`src/rtl/fast_to_slow_sender_if.sv`:
```
// Bundle of the event, handshake and status signals of the fast-to-slow sender.
// Ports: pulse_in/ovf_clr (event side), ack_async/req (crossing pair),
//        busy/done/pending/overflow (status); PEND_W sizes the pending count.
interface fast_to_slow_sender_if #(
  parameter int PEND_W = 4
);
  logic              pulse_in;
  logic              ack_async;
  logic              ovf_clr;
  logic              req;
  logic              busy;
  logic              done;
  logic [PEND_W-1:0] pending;
  logic              overflow;

  // Source of events and responder side: drives inputs, observes outputs.
  modport master (
    output pulse_in, ack_async, ovf_clr,
    input  req, busy, done, pending, overflow
  );

  // The sender itself.
  modport slave (
    input  pulse_in, ack_async, ovf_clr,
    output req, busy, done, pending, overflow
  );
endinterface

```
`src/rtl/fast_to_slow_sender.sv`:
```
// Purpose: fast-domain sender turning pulse_in strobes into a 4-phase req/ack
//          handshake; events arriving mid-handshake are held in a saturating count.
// Latency: pulse_in in IDLE gives req=1 one edge later; ack_async reaches the FSM
//          after SYNC_STAGES edges. Backpressure: none on pulse_in; events beyond
//          PEND_MAX queued are dropped and flagged in sticky overflow.
// Ports: clk, n_rst (sync, active-low), bus (slave modport of fast_to_slow_sender_if).
module fast_to_slow_sender #(
  parameter int SYNC_STAGES = 2,
  parameter int PEND_W      = 4
) (
  input  logic                 clk,
  input  logic                 n_rst,
  fast_to_slow_sender_if.slave bus
);

  localparam logic [PEND_W-1:0] PEND_MAX = '1;

  typedef enum logic [1:0] {
    IDLE     = 2'd0,
    REQ      = 2'd1,
    WAIT_LOW = 2'd2
  } state_t;

  state_t                 state_q, state_d;
  logic                   req_q, req_d;
  logic                   done_q, done_d;
  logic                   overflow_q, overflow_d;
  logic [PEND_W-1:0]      pending_q, pending_d;
  logic [SYNC_STAGES-1:0] ack_sync_q;

  logic                   ack_sync;
  logic                   avail;
  logic                   launch;
  logic                   ovf_set;
  logic [PEND_W:0]        pend_sum;

  // Synchronizer: bit 0 samples the asynchronous ack, the top bit feeds the FSM.
  always_ff @(posedge clk) begin
    if (!n_rst) begin
      ack_sync_q <= '0;
    end else begin
      ack_sync_q <= {ack_sync_q[SYNC_STAGES-2:0], bus.ack_async};
    end
  end

  assign ack_sync = ack_sync_q[SYNC_STAGES-1];
  assign avail    = (pending_q != '0) | bus.pulse_in;

  // Next-state, launch and done decode.
  always_comb begin
    state_d = state_q;
    launch  = 1'b0;
    done_d  = 1'b0;
    case (state_q)
      IDLE: begin
        // A still-high ack belongs to an abandoned handshake; wait it out.
        if (avail && !ack_sync) begin
          launch  = 1'b1;
          state_d = REQ;
        end
      end
      REQ: begin
        if (ack_sync) begin
          state_d = WAIT_LOW;
        end
      end
      WAIT_LOW: begin
        if (!ack_sync) begin
          done_d = 1'b1;
          // Chain straight into the next handshake when work is waiting.
          if (avail) begin
            launch  = 1'b1;
            state_d = REQ;
          end else begin
            state_d = IDLE;
          end
        end
      end
      default: begin
        state_d = IDLE;
      end
    endcase
  end

  // req is high exactly while a handshake is in its request phase.
  assign req_d = (state_d == REQ);

  // Pending update is computed one bit wider so the saturation case is explicit.
  // launch never fires with pending==0 and no pulse, so no underflow is possible.
  always_comb begin
    pend_sum   = {1'b0, pending_q}
               + {{PEND_W{1'b0}}, bus.pulse_in}
               - {{PEND_W{1'b0}}, launch};
    ovf_set    = bus.pulse_in && (pending_q == PEND_MAX) && !launch;
    pending_d  = ovf_set ? PEND_MAX : pend_sum[PEND_W-1:0];
    // A drop in the same cycle as a clear must still be reported.
    overflow_d = ovf_set | (overflow_q & ~bus.ovf_clr);
  end

  always_ff @(posedge clk) begin
    if (!n_rst) begin
      state_q    <= IDLE;
      req_q      <= 1'b0;
      done_q     <= 1'b0;
      pending_q  <= '0;
      overflow_q <= 1'b0;
    end else begin
      state_q    <= state_d;
      req_q      <= req_d;
      done_q     <= done_d;
      pending_q  <= pending_d;
      overflow_q <= overflow_d;
    end
  end

  assign bus.req      = req_q;
  assign bus.done     = done_q;
  assign bus.pending  = pending_q;
  assign bus.overflow = overflow_q;
  assign bus.busy     = (state_q != IDLE) || (pending_q != '0);

endmodule

```
`src/flat_wrapper.sv`:
```
// flat-port wrapper written by rule: the top's interface ports become plain ports
module fast_to_slow_sender_flat 
#(
  parameter int SYNC_STAGES = 2,
  parameter int PEND_W      = 4
)
  (clk, n_rst, bus_pulse_in, bus_ack_async, bus_ovf_clr, bus_req, bus_busy, bus_done, bus_pending, bus_overflow);
  fast_to_slow_sender_if #(.PEND_W(PEND_W)) bus_i ();
  input  logic clk;
  input  logic n_rst;
  input wire logic [$bits(bus_i.pulse_in)-1:0] bus_pulse_in;
  input wire logic [$bits(bus_i.ack_async)-1:0] bus_ack_async;
  input wire logic [$bits(bus_i.ovf_clr)-1:0] bus_ovf_clr;
  output wire logic [$bits(bus_i.req)-1:0] bus_req;
  output wire logic [$bits(bus_i.busy)-1:0] bus_busy;
  output wire logic [$bits(bus_i.done)-1:0] bus_done;
  output wire logic [$bits(bus_i.pending)-1:0] bus_pending;
  output wire logic [$bits(bus_i.overflow)-1:0] bus_overflow;
  assign bus_i.pulse_in = bus_pulse_in;
  assign bus_i.ack_async = bus_ack_async;
  assign bus_i.ovf_clr = bus_ovf_clr;
  assign bus_req = bus_i.req;
  assign bus_busy = bus_i.busy;
  assign bus_done = bus_i.done;
  assign bus_pending = bus_i.pending;
  assign bus_overflow = bus_i.overflow;
  fast_to_slow_sender #(.SYNC_STAGES(SYNC_STAGES), .PEND_W(PEND_W)) u_core (.clk(clk), .n_rst(n_rst), .bus(bus_i));
endmodule
```
`config.mk`:
```
export PLATFORM = asap7
export DESIGN_NAME = fast_to_slow_sender_flat
export DESIGN_NICKNAME = d
export VERILOG_FILES = /design/src/rtl/fast_to_slow_sender_if.sv /design/src/rtl/fast_to_slow_sender.sv /design/src/flat_wrapper.sv
export SDC_FILE = /design/constraint.sdc
export NUM_CORES = 1
export LEC_CHECK = 0
export BUFFER_PORTS_ARGS = -buffer_cell BUFx2_ASAP7_75t_R
export CAP_MARGIN = 20
export CORE_ASPECT_RATIO = 0.8
export CORE_UTILIZATION = 30
export CORNER = WC
export DETAILED_ROUTE_END_ITERATION = 8
export PLACE_DENSITY_LB_ADDON = 0.2
export SYNTH_ARGS = -nofsm -noshare
export SYNTH_HDL_FRONTEND = slang
export SYNTH_SLANG_ARGS = --single-unit
```
`constraint.sdc`:
```
# times in ps, capacitances in fF
create_clock -name clk -period 880 [get_ports clk]
set_input_delay 176 -clock clk [delete_from_list [all_inputs] [get_ports clk]]
set_output_delay 176 -clock clk [all_outputs]
set_load 3 [all_outputs]
```
Word-level counts from Yosys, hierarchy flattened
Cells that the tools add are included.
{"block": "classes", "add_sub_neg": 2, "eq_ne": 4, "mux": 11, "bitwise": 4, "reduce_logical": 10}
{"operator": "2-bit two-way mux", "n": 3}
{"operator": "2-bit case mux with 3 select lines", "n": 1}
{"operator": "1-bit two-way mux", "n": 5}
{"operator": "4-bit by 1-bit adder with 4-bit output", "n": 1}
{"operator": "2-bit by 1-bit == test with 1-bit output, second input constant", "n": 2}
{"operator": "4-bit == test, second input constant", "n": 1}
{"operator": "4-bit two-way mux", "n": 1}
{"operator": "4-bit nonzero test", "n": 1}
{"operator": "4-bit by 1-bit subtractor with 4-bit output", "n": 1}
{"operator": "1-bit logical AND", "n": 3}
{"operator": "2-bit == test, second input constant", "n": 1}
{"operator": "1-bit zero test", "n": 2}
{"operator": "2-bit zero test", "n": 1}
{"operator": "1-bit bitwise OR", "n": 2}
{"operator": "1-bit case mux with 2 select lines", "n": 1}
{"operator": "2-bit AND reduction", "n": 1}
{"operator": "2-bit nonzero test", "n": 1}
{"operator": "1-bit bitwise AND", "n": 1}
{"operator": "1-bit logical OR", "n": 1}
{"operator": "1-bit inverter", "n": 1}
{"block": "totals", "ff_bits": 11, "inputBits": 5, "output_inout_bits": 8}

Logic depth before layout (Yosys ltp)
Gate-level depths: netlist of run 1.
{"block": "depth", "word_depth": 8, "ltp_mapped": 9, "depth_no_buf": 8}

Worst setup path before layout of run 1
Ideal clock, no wire load.
{"block": "synth_timing", "path_kind": "register -> register", "start": "reg u_core.pending_q[1], in the netlist u_core.bus.pending[1]", "end": "reg u_core.pending_q[2], in the netlist u_core.bus.pending[2]", "arrival_ps": 420.9, "path_slack_ps": 449.9, "path_stages_with_launch": 9, "path_buffers": 0, "cell_sequence": "DFFHQNx1 -> AND4x1 -> INVx1 -> OA211x2 -> INVx1 -> FAx1 -> XNOR2x2 -> XNOR2x2 -> OA21x2"}
{"block": "synth_via", "elab_chain_len": 8, "word_cells_on_any_way": 14}
{"item": "from (decl)", "line": "fast_to_slow_sender.sv:28", "source": "logic [PEND_W-1:0] pending_q, pending_d;"}
{"item": "from (signal assigned)", "line": "fast_to_slow_sender.sv:111", "source": "pending_q <= pending_d;"}
{"item": "parallel branches: the longest is 7 deep, another holds 4-bit by 1-bit subtractor with 4-bit output"}
{"item": "4-bit two-way mux *", "line": "fast_to_slow_sender.sv:95", "source": "pending_d = ovf_set ? PEND_MAX : pend_sum[PEND_W-1:0];"}
Mark *: on every way between the ends.
A chain may end at the register's enable or synchronous reset.

Worst setup path after layout of run 1
{"block": "layout_timing", "start": "reg u_core.pending_q[0], in the netlist u_core.bus.pending[0]", "end": "out bus_busy"}
{"block": "layout_via", "elab_chain_len": 2}
{"item": "4-bit nonzero test", "line": "fast_to_slow_sender.sv:120", "source": "assign bus.busy = (state_q != IDLE) || (pending_q != '0);"}
{"item": "1-bit logical OR", "line": "fast_to_slow_sender.sv:120"}
{"item": "to (decl)", "line": "flat_wrapper.sv:15", "source": "output wire logic [$bits(bus_i.busy)-1:0] bus_busy;"}
Every way passes these cells.

==> impl_metrics.yaml, run 1 <==
outcome:
  status: "complete, no violations"
yosys:
  syn_inst: 59
  synth_area_um2: 7.509
  yosysWarningCount: 1
  avgSynthCellArea_um2: 0.1273
  synth_fp_nets: 65
  ys_ff_latch: 10
  yosysSeqAreaShare: 0.3883
  yosysUniqueCellTypes: 21
final_layout:
  multi_input_area_um2: 3.776
  diodes: 0
  drive_gt1_frac: 0.4795
  area.growth.synth_to_final_pct: 26.40
  fillCellCount: 139
  seqCellArea_um2: 2.916
  final_nets: 80
clocking:
  cts_buffer_depth: 2
  numCtsBuffers: 3
  cts_num_sinks: 10
  clkLatencyLatePin_ps: 58
  cts_max_level: 1
  cts_hold_buf: 0
  cts_tree: "done"
  cts_root_buf: "BUFx2"
  cts_resized: 0
  clk_pin_slew_ps: 30
  cts_setup_buffers: 0
flow_run:
  cap_violations: 0
floorplan:
  die_h_um: 6.474
  initial_core_util: 0.3125
  die_w_um: 7.593
  die-area_um2: 49.16
  core_um2: 24.03
  rows: 16
  ios: 13
worst_setup_path:
  path_cells: "AND4x1 > AND3x1 > INVx1 > BUFx2"
  rrSetupSlack_ps: 417
  critical_path.top_delay_family: "flip-flops"
  r2r-end: "u_core.bus.pending[2]$_SDFF_PN0_"
  cpPeakStageDelay_ps: 118
  path_class: "register to output pin"
  endpoint_kind: "output pin"
  r2r_cells: 8
  cpMaxStageDelayCell: "DFFHQNx1"
  cp.required_ps: 704
  crit_path_max_fanout: 8
  start_kind: "register"
  arrival_ps: 332
  reg2reg_from: "u_core.bus.pending[0]$_SDFF_PN0_"
  critPathBufInv: 2
timing:
  fmaxAchievable_mhz: 1967
  rsz0062_at_grt: "false"
  finalHoldViolCount: 0
  max_slew_margin: 0.6882
  period_needed_ps: 508.4
  tns_ps: 0
  slew_violations: 0
  period_share: 0.5777
  worst_pin_slew_ps: 99.77
  setup_viol: 0
  fin_skew_ps: 3.703
global_route:
  gr-total-overflow: 0
  grt_pass1_wl_um: 191
  grtUsageTotal: 0.03270
  grt_start_max_net_pins: 10
  grt_pass1_vias: 488
power:
  pwr-share-seq: 0.358
  intPower_uw: 30.02
  netSwitchingFraction: 0.3276
  powerDensity_nw_per_um2: 4721
  irDropWorstVdd_uv: 1285
  p_clk_frac: 0.177
  pwr-share-comb: 0.465
  leakage_uw: 0.1055
  power_switching_uw: 14.68
  p_total_uw: 44.81
place:
  portBuffers: 12
  dp_hpwl_um: 93.60
  place_congestion: 0.4615
drt:
  via_per_inst: 4.505
  wl_per_cell_um: 1.067
  wl_m2_um: 50
  drtAntennaViolNets: 0
  detail_route.iter0.violations: 17
  m4_wirelength_um: 14
  dr_wl_m3_um: 43
  dr.pass1.iters: 2
  drc: 0
  drt-total-wl_um: 112
  vias: 473
worst_hold_path:
  min_from: "u_core.ack_sync_q[0]$_SDFF_PN0_"
  timing.hold.worst.class: "register to register"
  holdPathStages: 1
  whs_endpoint: "u_core.ack_sync_q[1]$_SDFF_PN0_"
cells by family after synthesis:
logic type | after synthesis | share of synthesized area
simple gates | 19 | 0.2544
flops | 10 | 0.3883
xor+xnor | 5 | 0.1068
compound gates | 7 | 0.1146
fa+ha+maj | 1 | 0.02718
buf+inv | 17 | 0.1087
per-stage QoR:
step	area [µm²]	worst slack, ps	instances	util	hold slack, ps
4_1_cts	9.492	370.8	105	0.3950	71.30
2_1_floorplan	7.509	449.9	59	-	70.90
3_3_place_gp	9.156	404.5	101	0.3811	71.58
5_1_grt	9.492	358.1	105	0.3950	73.42
6_report	9.492	371.6	105	0.3950	71.06
3_5_place_dp	9.156	404.0	101	0.3811	71.51
cell usage in the layout (no fill, tap or decap):
cell type  instances
AND2x2             3
AND2x4             1
AND3x1             5
AND4x1             2
AND4x2             1
AO221x2            1
AOI211x1           1
BUFx2             15
BUFx4f             1
DFFHQNx1          10
FAx1               1
INVx1             15
NOR2x1             3
NOR2x2             1
OA211x2            1
OA21x2             4
OR2x4              1
OR3x1              1
OR5x2              1
XNOR2x2            3
XOR2x2             2
power by group through the flow:
| stage | sequential, µW | clock [µW] | combinational (µW) |
|---|---|---|---|
| 5_1_grt | 16.3 | 8.51 | 21.9 |
| 6_report | 16.1 | 7.94 | 20.8 |
| 4_1_cts | 16.1 | 8.07 | 21.0 |
| 3_5_place_dp | 16.5 | 0 | 20.9 |
| 3_3_place_gp | 16.4 | 0 | 20.9 |
| 2_1_floorplan | 15.7 | 0 | 18.3 |
layer usage:
| layer | GRT usage | part of all wire | vias to the layer above |
|---|---|---|---|
| M1 | - | - | 211 |
| M2 | 0.06863 | 0.45 | 235 |
| M3 | 0.04753 | 0.38 | 21 |
| M4 | 0.03577 | 0.13 | 6 |
| M5 | 0.01309 | 0.036 | 0 |
| M6 | 0 | 0 | 0 |
| M7 | 0 | 0 | - |
cell type report:
class | count | area share
Clock buffer | 4 | 0.03533
Multi-Input combinational cell | 32 | 0.3978
Tap cell | 32 | 0.09831
Timing Repair Buffer | 12 | 0.09217
Inverter | 15 | 0.06912
Sequential cell | 10 | 0.3072
worst max path at each step:
stage,from,end,slack [ps],cells after the start
2_1_floorplan,u_core.bus.pending[1]$_SDFF_PN0_,u_core.bus.pending[2]$_SDFF_PN0_,450,8
3_3_place_gp,bus_pulse_in,u_core.bus.pending[2]$_SDFF_PN0_,404,7
3_5_place_dp,bus_pulse_in,u_core.bus.pending[2]$_SDFF_PN0_,404,7
4_1_cts,u_core.bus.pending[0]$_SDFF_PN0_,bus_busy,371,4
5_1_grt,u_core.bus.pending[0]$_SDFF_PN0_,bus_busy,358,4
6_report,u_core.bus.pending[0]$_SDFF_PN0_,bus_busy,372,4
cells in the mapped netlist:
| master | count | area share |
|---|---|---|
| AND2x2 | 3 | 0.035 |
| AND2x4 | 1 | 0.019 |
| AND3x1 | 5 | 0.058 |
| AND4x1 | 2 | 0.027 |
| AND4x2 | 1 | 0.016 |
| AO221x2 | 1 | 0.021 |
| AOI211x1 | 1 | 0.023 |
| BUFx2 | 1 | 0.0097 |
| BUFx3 | 1 | 0.012 |
| DFFHQNx1 | 10 | 0.39 |
| FAx1 | 1 | 0.027 |
| INVx1 | 15 | 0.087 |
| NOR2x1 | 3 | 0.035 |
| NOR2x2 | 1 | 0.019 |
| OA211x2 | 1 | 0.016 |
| OA21x2 | 4 | 0.054 |
| OR2x4 | 1 | 0.016 |
| OR3x1 | 1 | 0.012 |
| OR5x2 | 1 | 0.017 |
| XNOR2x2 | 3 | 0.064 |
| XOR2x2 | 2 | 0.043 |
worst register-to-register path: stages (launching register included):
cell and delay [ps]:
DFFHQNx1 118, AND4x1 68, INVx1 24, OA211x2 52, INVx1 25, FAx1 34
XNOR2x2 52, XNOR2x2 52, OA21x2 36
flip-flops by register name (all words and copies together), names as in the netlist:
signal,count
u_core.ack_sync_q,2
u_core.state_q,1
u_core.bus.done,1
u_core.bus.req,1
u_core.bus.overflow,1
u_core.bus.pending,4
(Power assumes the default switching activity.)
==> inputs of run 2 (changes only) <==
Clock period 880 ps to 460 ps, I/O delays scaled along.
==> impl_metrics.yaml, run 2 (same netlist as run 1, synthesis figures left out) <==
drt:
  dr.pass1.iters: 2
  via_per_inst: 4.716
  vias: 514
  drc: 0
  wl_per_cell_um: 1.009
  drt-total-wl_um: 110
  drtAntennaViolNets: 0
  detail_route.iter0.violations: 2
timing:
  slew_violations: 0
  worst_pin_slew_ps: 62.04
  tns_ps: 0
  fin_ws_ps: 50.79
  period_share: 0.8896
  fmaxAchievable_mhz: 2444
  max_slew_margin: 0.8061
  period_needed_ps: 409.2
  finalHoldViolCount: 0
  setup_viol: 0
  rsz0062_at_grt: "false"
  fin_skew_ps: 3.954
clocking:
  clk_pin_slew_ps: 27
  clkLatencyLatePin_ps: 56
  cts_num_sinks: 10
  cts_hold_buf: 0
  cts_resized: 0
  numCtsBuffers: 3
  cts_max_level: 1
  cts_tree: "done"
  cts_buffer_depth: 2
  cts_root_buf: "BUFx2"
  cts_setup_buffers: 0
global_route:
  grtUsageTotal: 0.03151
  grt_start_max_net_pins: 10
  gr-total-overflow: 0
  grt_pass1_vias: 500
  grt_pass1_wl_um: 191
place:
  dp_hpwl_um: 95.30
  dp_cells: 106
  place_congestion: 0.4696
  portBuffers: 12
  pre_cts_slack_ps: 48.63
power:
  p_total_uw: 84.12
  irDropWorstVdd_uv: 2158
  power_switching_uw: 27.57
  pwr-share-seq: 0.324
  leakage_uw: 0.1093
  netSwitchingFraction: 0.3278
  p_clk_frac: 0.132
  intPower_uw: 56.44
  powerDensity_nw_per_um2: 8637
  pwr-share-comb: 0.545
worst_setup_path:
  reg2reg_from: "u_core.bus.pending[1]$_SDFF_PN0_"
  crit_path_max_fanout: 3
  rrSetupSlack_ps: 51
  r2r-end: "u_core.bus.pending[2]$_SDFF_PN0_"
  arrival_ps: 465
  r2r_cells: 8
  path_class: "register to register"
  start_kind: "register"
  endpoint_kind: "register"
  cp.required_ps: 516
final_layout:
  finalNonFillerCells: 109
  largest_reg_flops: 4
  final_nets: 85
  area.growth.synth_to_final_pct: 29.70
  layout_common_cells: "BUFx2 (20), INVx1 (15), DFFHQNx1 (10), AND3x1 (5), OA21x2 (4)"
  drive_gt1_frac: 0.5065
  layout_commonest_cell: "BUFx2"
  diodes: 0
  post-route-util: 0.4053
floorplan:
  initial_core_util: 0.3125
  die_h_um: 6.474
  core_um2: 24.03
  ios: 13
  die-area_um2: 49.16
  die_w_um: 7.593
  rows: 16
worst_hold_path:
  holdPathStages: 2
  timing.hold.worst.class: "primary input to register"
  min_from: "bus_ack_async"
  whs_endpoint: "u_core.ack_sync_q[0]$_SDFF_PN0_"
flow_run:
  cap_violations: 0
outcome:
  status: "complete, no violations"
-- run 2: cell types whose count changed in the layout (fill, tap and decap cells not counted) --
| cell | before | now |
|---|---|---|
| BUFx4f | 1 | 0 |
| BUFx2 | 15 | 20 |
-- run 2: power by group through the flow --
stage,clock (µW),sequential (µW),combinational (µW)
after floorplan,0,30.0,35.0
after global placement,0,27.9,46.1
after detailed placement,0,27.9,46.3
after CTS,11.4,27.2,46.4
after global routing,12.1,27.3,48.6
final,11.1,27.2,45.8
-- run 2: final cells by class --
type	count	area [µm²]
fillers	126	14.29
repair buffers	17	1.239
flip-flops and latches	10	2.916
multi-input cells	32	3.776
well taps	32	0.9331
clock buffers	3	0.2187
inverters	15	0.6561
-- run 2: worst max-delay path by stage --
stage / endpoint / start
3_5_place_dp: u_core.bus.pending[2]$_SDFF_PN0_ / u_core.ack_sync_q[1]$_SDFF_PN0_
6_report: u_core.bus.pending[2]$_SDFF_PN0_ / u_core.bus.pending[1]$_SDFF_PN0_
4_1_cts: u_core.bus.pending[2]$_SDFF_PN0_ / u_core.ack_sync_q[1]$_SDFF_PN0_
2_1_floorplan: u_core.bus.pending[2]$_SDFF_PN0_ / u_core.bus.pending[1]$_SDFF_PN0_
3_3_place_gp: u_core.bus.pending[2]$_SDFF_PN0_ / u_core.bus.pending[1]$_SDFF_PN0_
5_1_grt: u_core.bus.pending[2]$_SDFF_PN0_ / u_core.bus.pending[0]$_SDFF_PN0_
-- run 2: per-layer routing --
layer | vias up | routed length [µm] | global-route usage
M4 | 10 | 13 | 0.02662
M3 | 25 | 42 | 0.05143
M1 | 220 | - | -
M5 | 0 | 4 | 0.01571
M2 | 259 | 49 | 0.06396
M6 | 0 | 0 | 0
M7 | - | 0 | 0
-- run 2: stage by stage --
step / instance area [µm²] / hold slack (ps)
after global routing: 9.739 / 59.38
final: 9.739 / 63.30
after detailed placement: 9.521 / 72.42
after global placement: 9.521 / 71.53
after CTS: 9.739 / 62.32
after floorplan: 7.509 / 70.90
-- run 2: worst max-delay path, cell delays in order (launching register included) --
cell and delay, ps:
DFFHQNx1 85, AND4x1 54, INVx1 22, OA211x2 51, INVx1 25, FAx1 34, XNOR2x2 50, XNOR2x2 52
OA21x2 36
==> inputs of run 3 (changes only) <==
Clock period 460 ps to 520 ps, I/O delays scaled along.
==> impl_metrics.yaml, run 3 (same netlist as run 1, synthesis figures left out) <==
outcome:
  status: "complete, no violations"
power:
  irDropWorstVdd_uv: 2573
  leakage_uw: 0.1058
  powerDensity_nw_per_um2: 7759
  p_total_uw: 73.87
place:
  dp_hpwl_um: 92.10
  dp_cells: 103
  portBuffers: 12
  placed_area_um2: 9.302
  pre_cts_slack_ps: 83.32
  place_congestion: 0.4638
worst_setup_path:
  startpoint: "u_core.bus.pending[3]$_SDFF_PN0_"
  crit_path_max_fanout: 4
  reg2reg_from: "u_core.bus.pending[3]$_SDFF_PN0_"
  cp.required_ps: 576
  path_class: "register to register"
  path_cells: "AND4x1 > INVx1 > OA211x2 > INVx1 > FAx1 > XNOR2x2 > XNOR2x2 > OA21x2"
  arrival_ps: 494
  rrSetupSlack_ps: 83
  cpPeakStageDelay_ps: 107
  endpoint_kind: "register"
  cpMaxStageDelayCell: "DFFHQNx1"
  start_kind: "register"
drt:
  vias: 494
  wl_per_cell_um: 1.057
  drt-total-wl_um: 112
  dr.pass1.iters: 2
  drc: 0
  wl_m2_um: 54
  dr_wl_m3_um: 42
  via_per_inst: 4.660
  detail_route.iter0.violations: 8
  m4_wirelength_um: 11
  drtAntennaViolNets: 0
timing:
  fin_ws_ps: 82.64
  period_needed_ps: 437.4
  slew_violations: 0
  fin_skew_ps: 3.745
  tns_ps: 0
  setup_viol: 0
  finalHoldViolCount: 0
  period_share: 0.8411
  max_slew_margin: 0.7536
  fmaxAchievable_mhz: 2286
  rsz0062_at_grt: "false"
  worst_pin_slew_ps: 78.84
floorplan:
  die_h_um: 6.474
  rows: 16
  core_um2: 24.03
  die-area_um2: 49.16
  die_w_um: 7.593
  initial_core_util: 0.3125
  ios: 13
clocking:
  cts_setup_buffers: 0
  clk_pin_slew_ps: 28
  clkLatencyLatePin_ps: 56
  cts_hold_buf: 0
  cts_max_level: 1
  cts_tree: "done"
  cts_buffer_depth: 2
  cts_resized: 0
  numCtsBuffers: 3
  cts_num_sinks: 10
  cts_root_buf: "BUFx2"
global_route:
  grt_start_max_net_pins: 10
  grt_use_m3: 0.05078
  grt_pass1_vias: 485
  m2_usage: 0.07089
  gr-total-overflow: 0
  grtUsageTotal: 0.03256
  grt_pass1_wl_um: 198
  top_usage_layer: "M2"
  use_m4: 0.02745
flow_run:
  cap_violations: 0
final_layout:
  layout_common_cells: "BUFx2 (17), INVx1 (15), DFFHQNx1 (10), AND3x1 (5), OA21x2 (4)"
  largest_reg_flops: 4
  finalNonFillerCells: 106
  drive_gt1_frac: 0.4865
  area.growth.synth_to_final_pct: 26.79
  stdcell_area_um2: 9.521
  layout_commonest_cell: "BUFx2"
  final_nets: 82
  diodes: 0
worst_hold_path:
  timing.hold.worst.class: "register to register"
  min_from: "u_core.ack_sync_q[0]$_SDFF_PN0_"
## run 3: path summary, 6_finish.rpt
| kind | to | cells past startpoint |
|---|---|---|
| worst max register to register | u_core.bus.pending[2]$_SDFF_PN0_ | 8 |
| worst min-delay path | u_core.ack_sync_q[1]$_SDFF_PN0_ | 1 |
| worst min register to register | u_core.ack_sync_q[1]$_SDFF_PN0_ | 1 |
| worst max-delay path | u_core.bus.pending[2]$_SDFF_PN0_ | 8 |
## run 3: cell type report
| class | instances | area (µm²) |
|---|---|---|
| fill | 125 | 14.51 |
| inverter | 15 | 0.6561 |
| sequential | 10 | 2.916 |
| tap | 32 | 0.9331 |
| timing repair buffer | 14 | 1.021 |
| multi-input combinational | 32 | 3.776 |
| clock buffer | 3 | 0.2187 |
## run 3: report_power, final
group | internal (µW) | total, µW | switching (µW)
clock network | 4.61 | 10.1 | 5.48
logic | 21.9 | 38.8 | 16.9
registers | 22.7 | 24.9 | 2.26
## run 3: critical path, delay by kind of cell (launching register included)
family                     cells  cell delay, ps
and+or+nand+nor                1              62
AOI/OAI and AO/OA              2              86
adders and majority gates      1              33
buffers and inverters          2              45
xor gates and xnor gates       2             102
DFF                            1             107
## run 3: per-stage QoR
| stage | utilization | hold WS [ps] |
|---|---|---|
| 5_1_grt | 0.3962 | 72.40 |
| 2_1_floorplan | - | 70.90 |
| 3_5_place_dp | 0.3871 | 73.01 |
| 3_3_place_gp | 0.3871 | 72.26 |
| 4_1_cts | 0.3962 | 70.82 |
| 6_report | 0.3962 | 70.28 |
## run 3: layer usage
layer | part of all wire | vias up
M7 | 0 | -
M6 | 0 | 0
M5 | 0.027 | 0
M4 | 0.098 | 6
M3 | 0.38 | 23
M2 | 0.48 | 251
M1 | - | 214
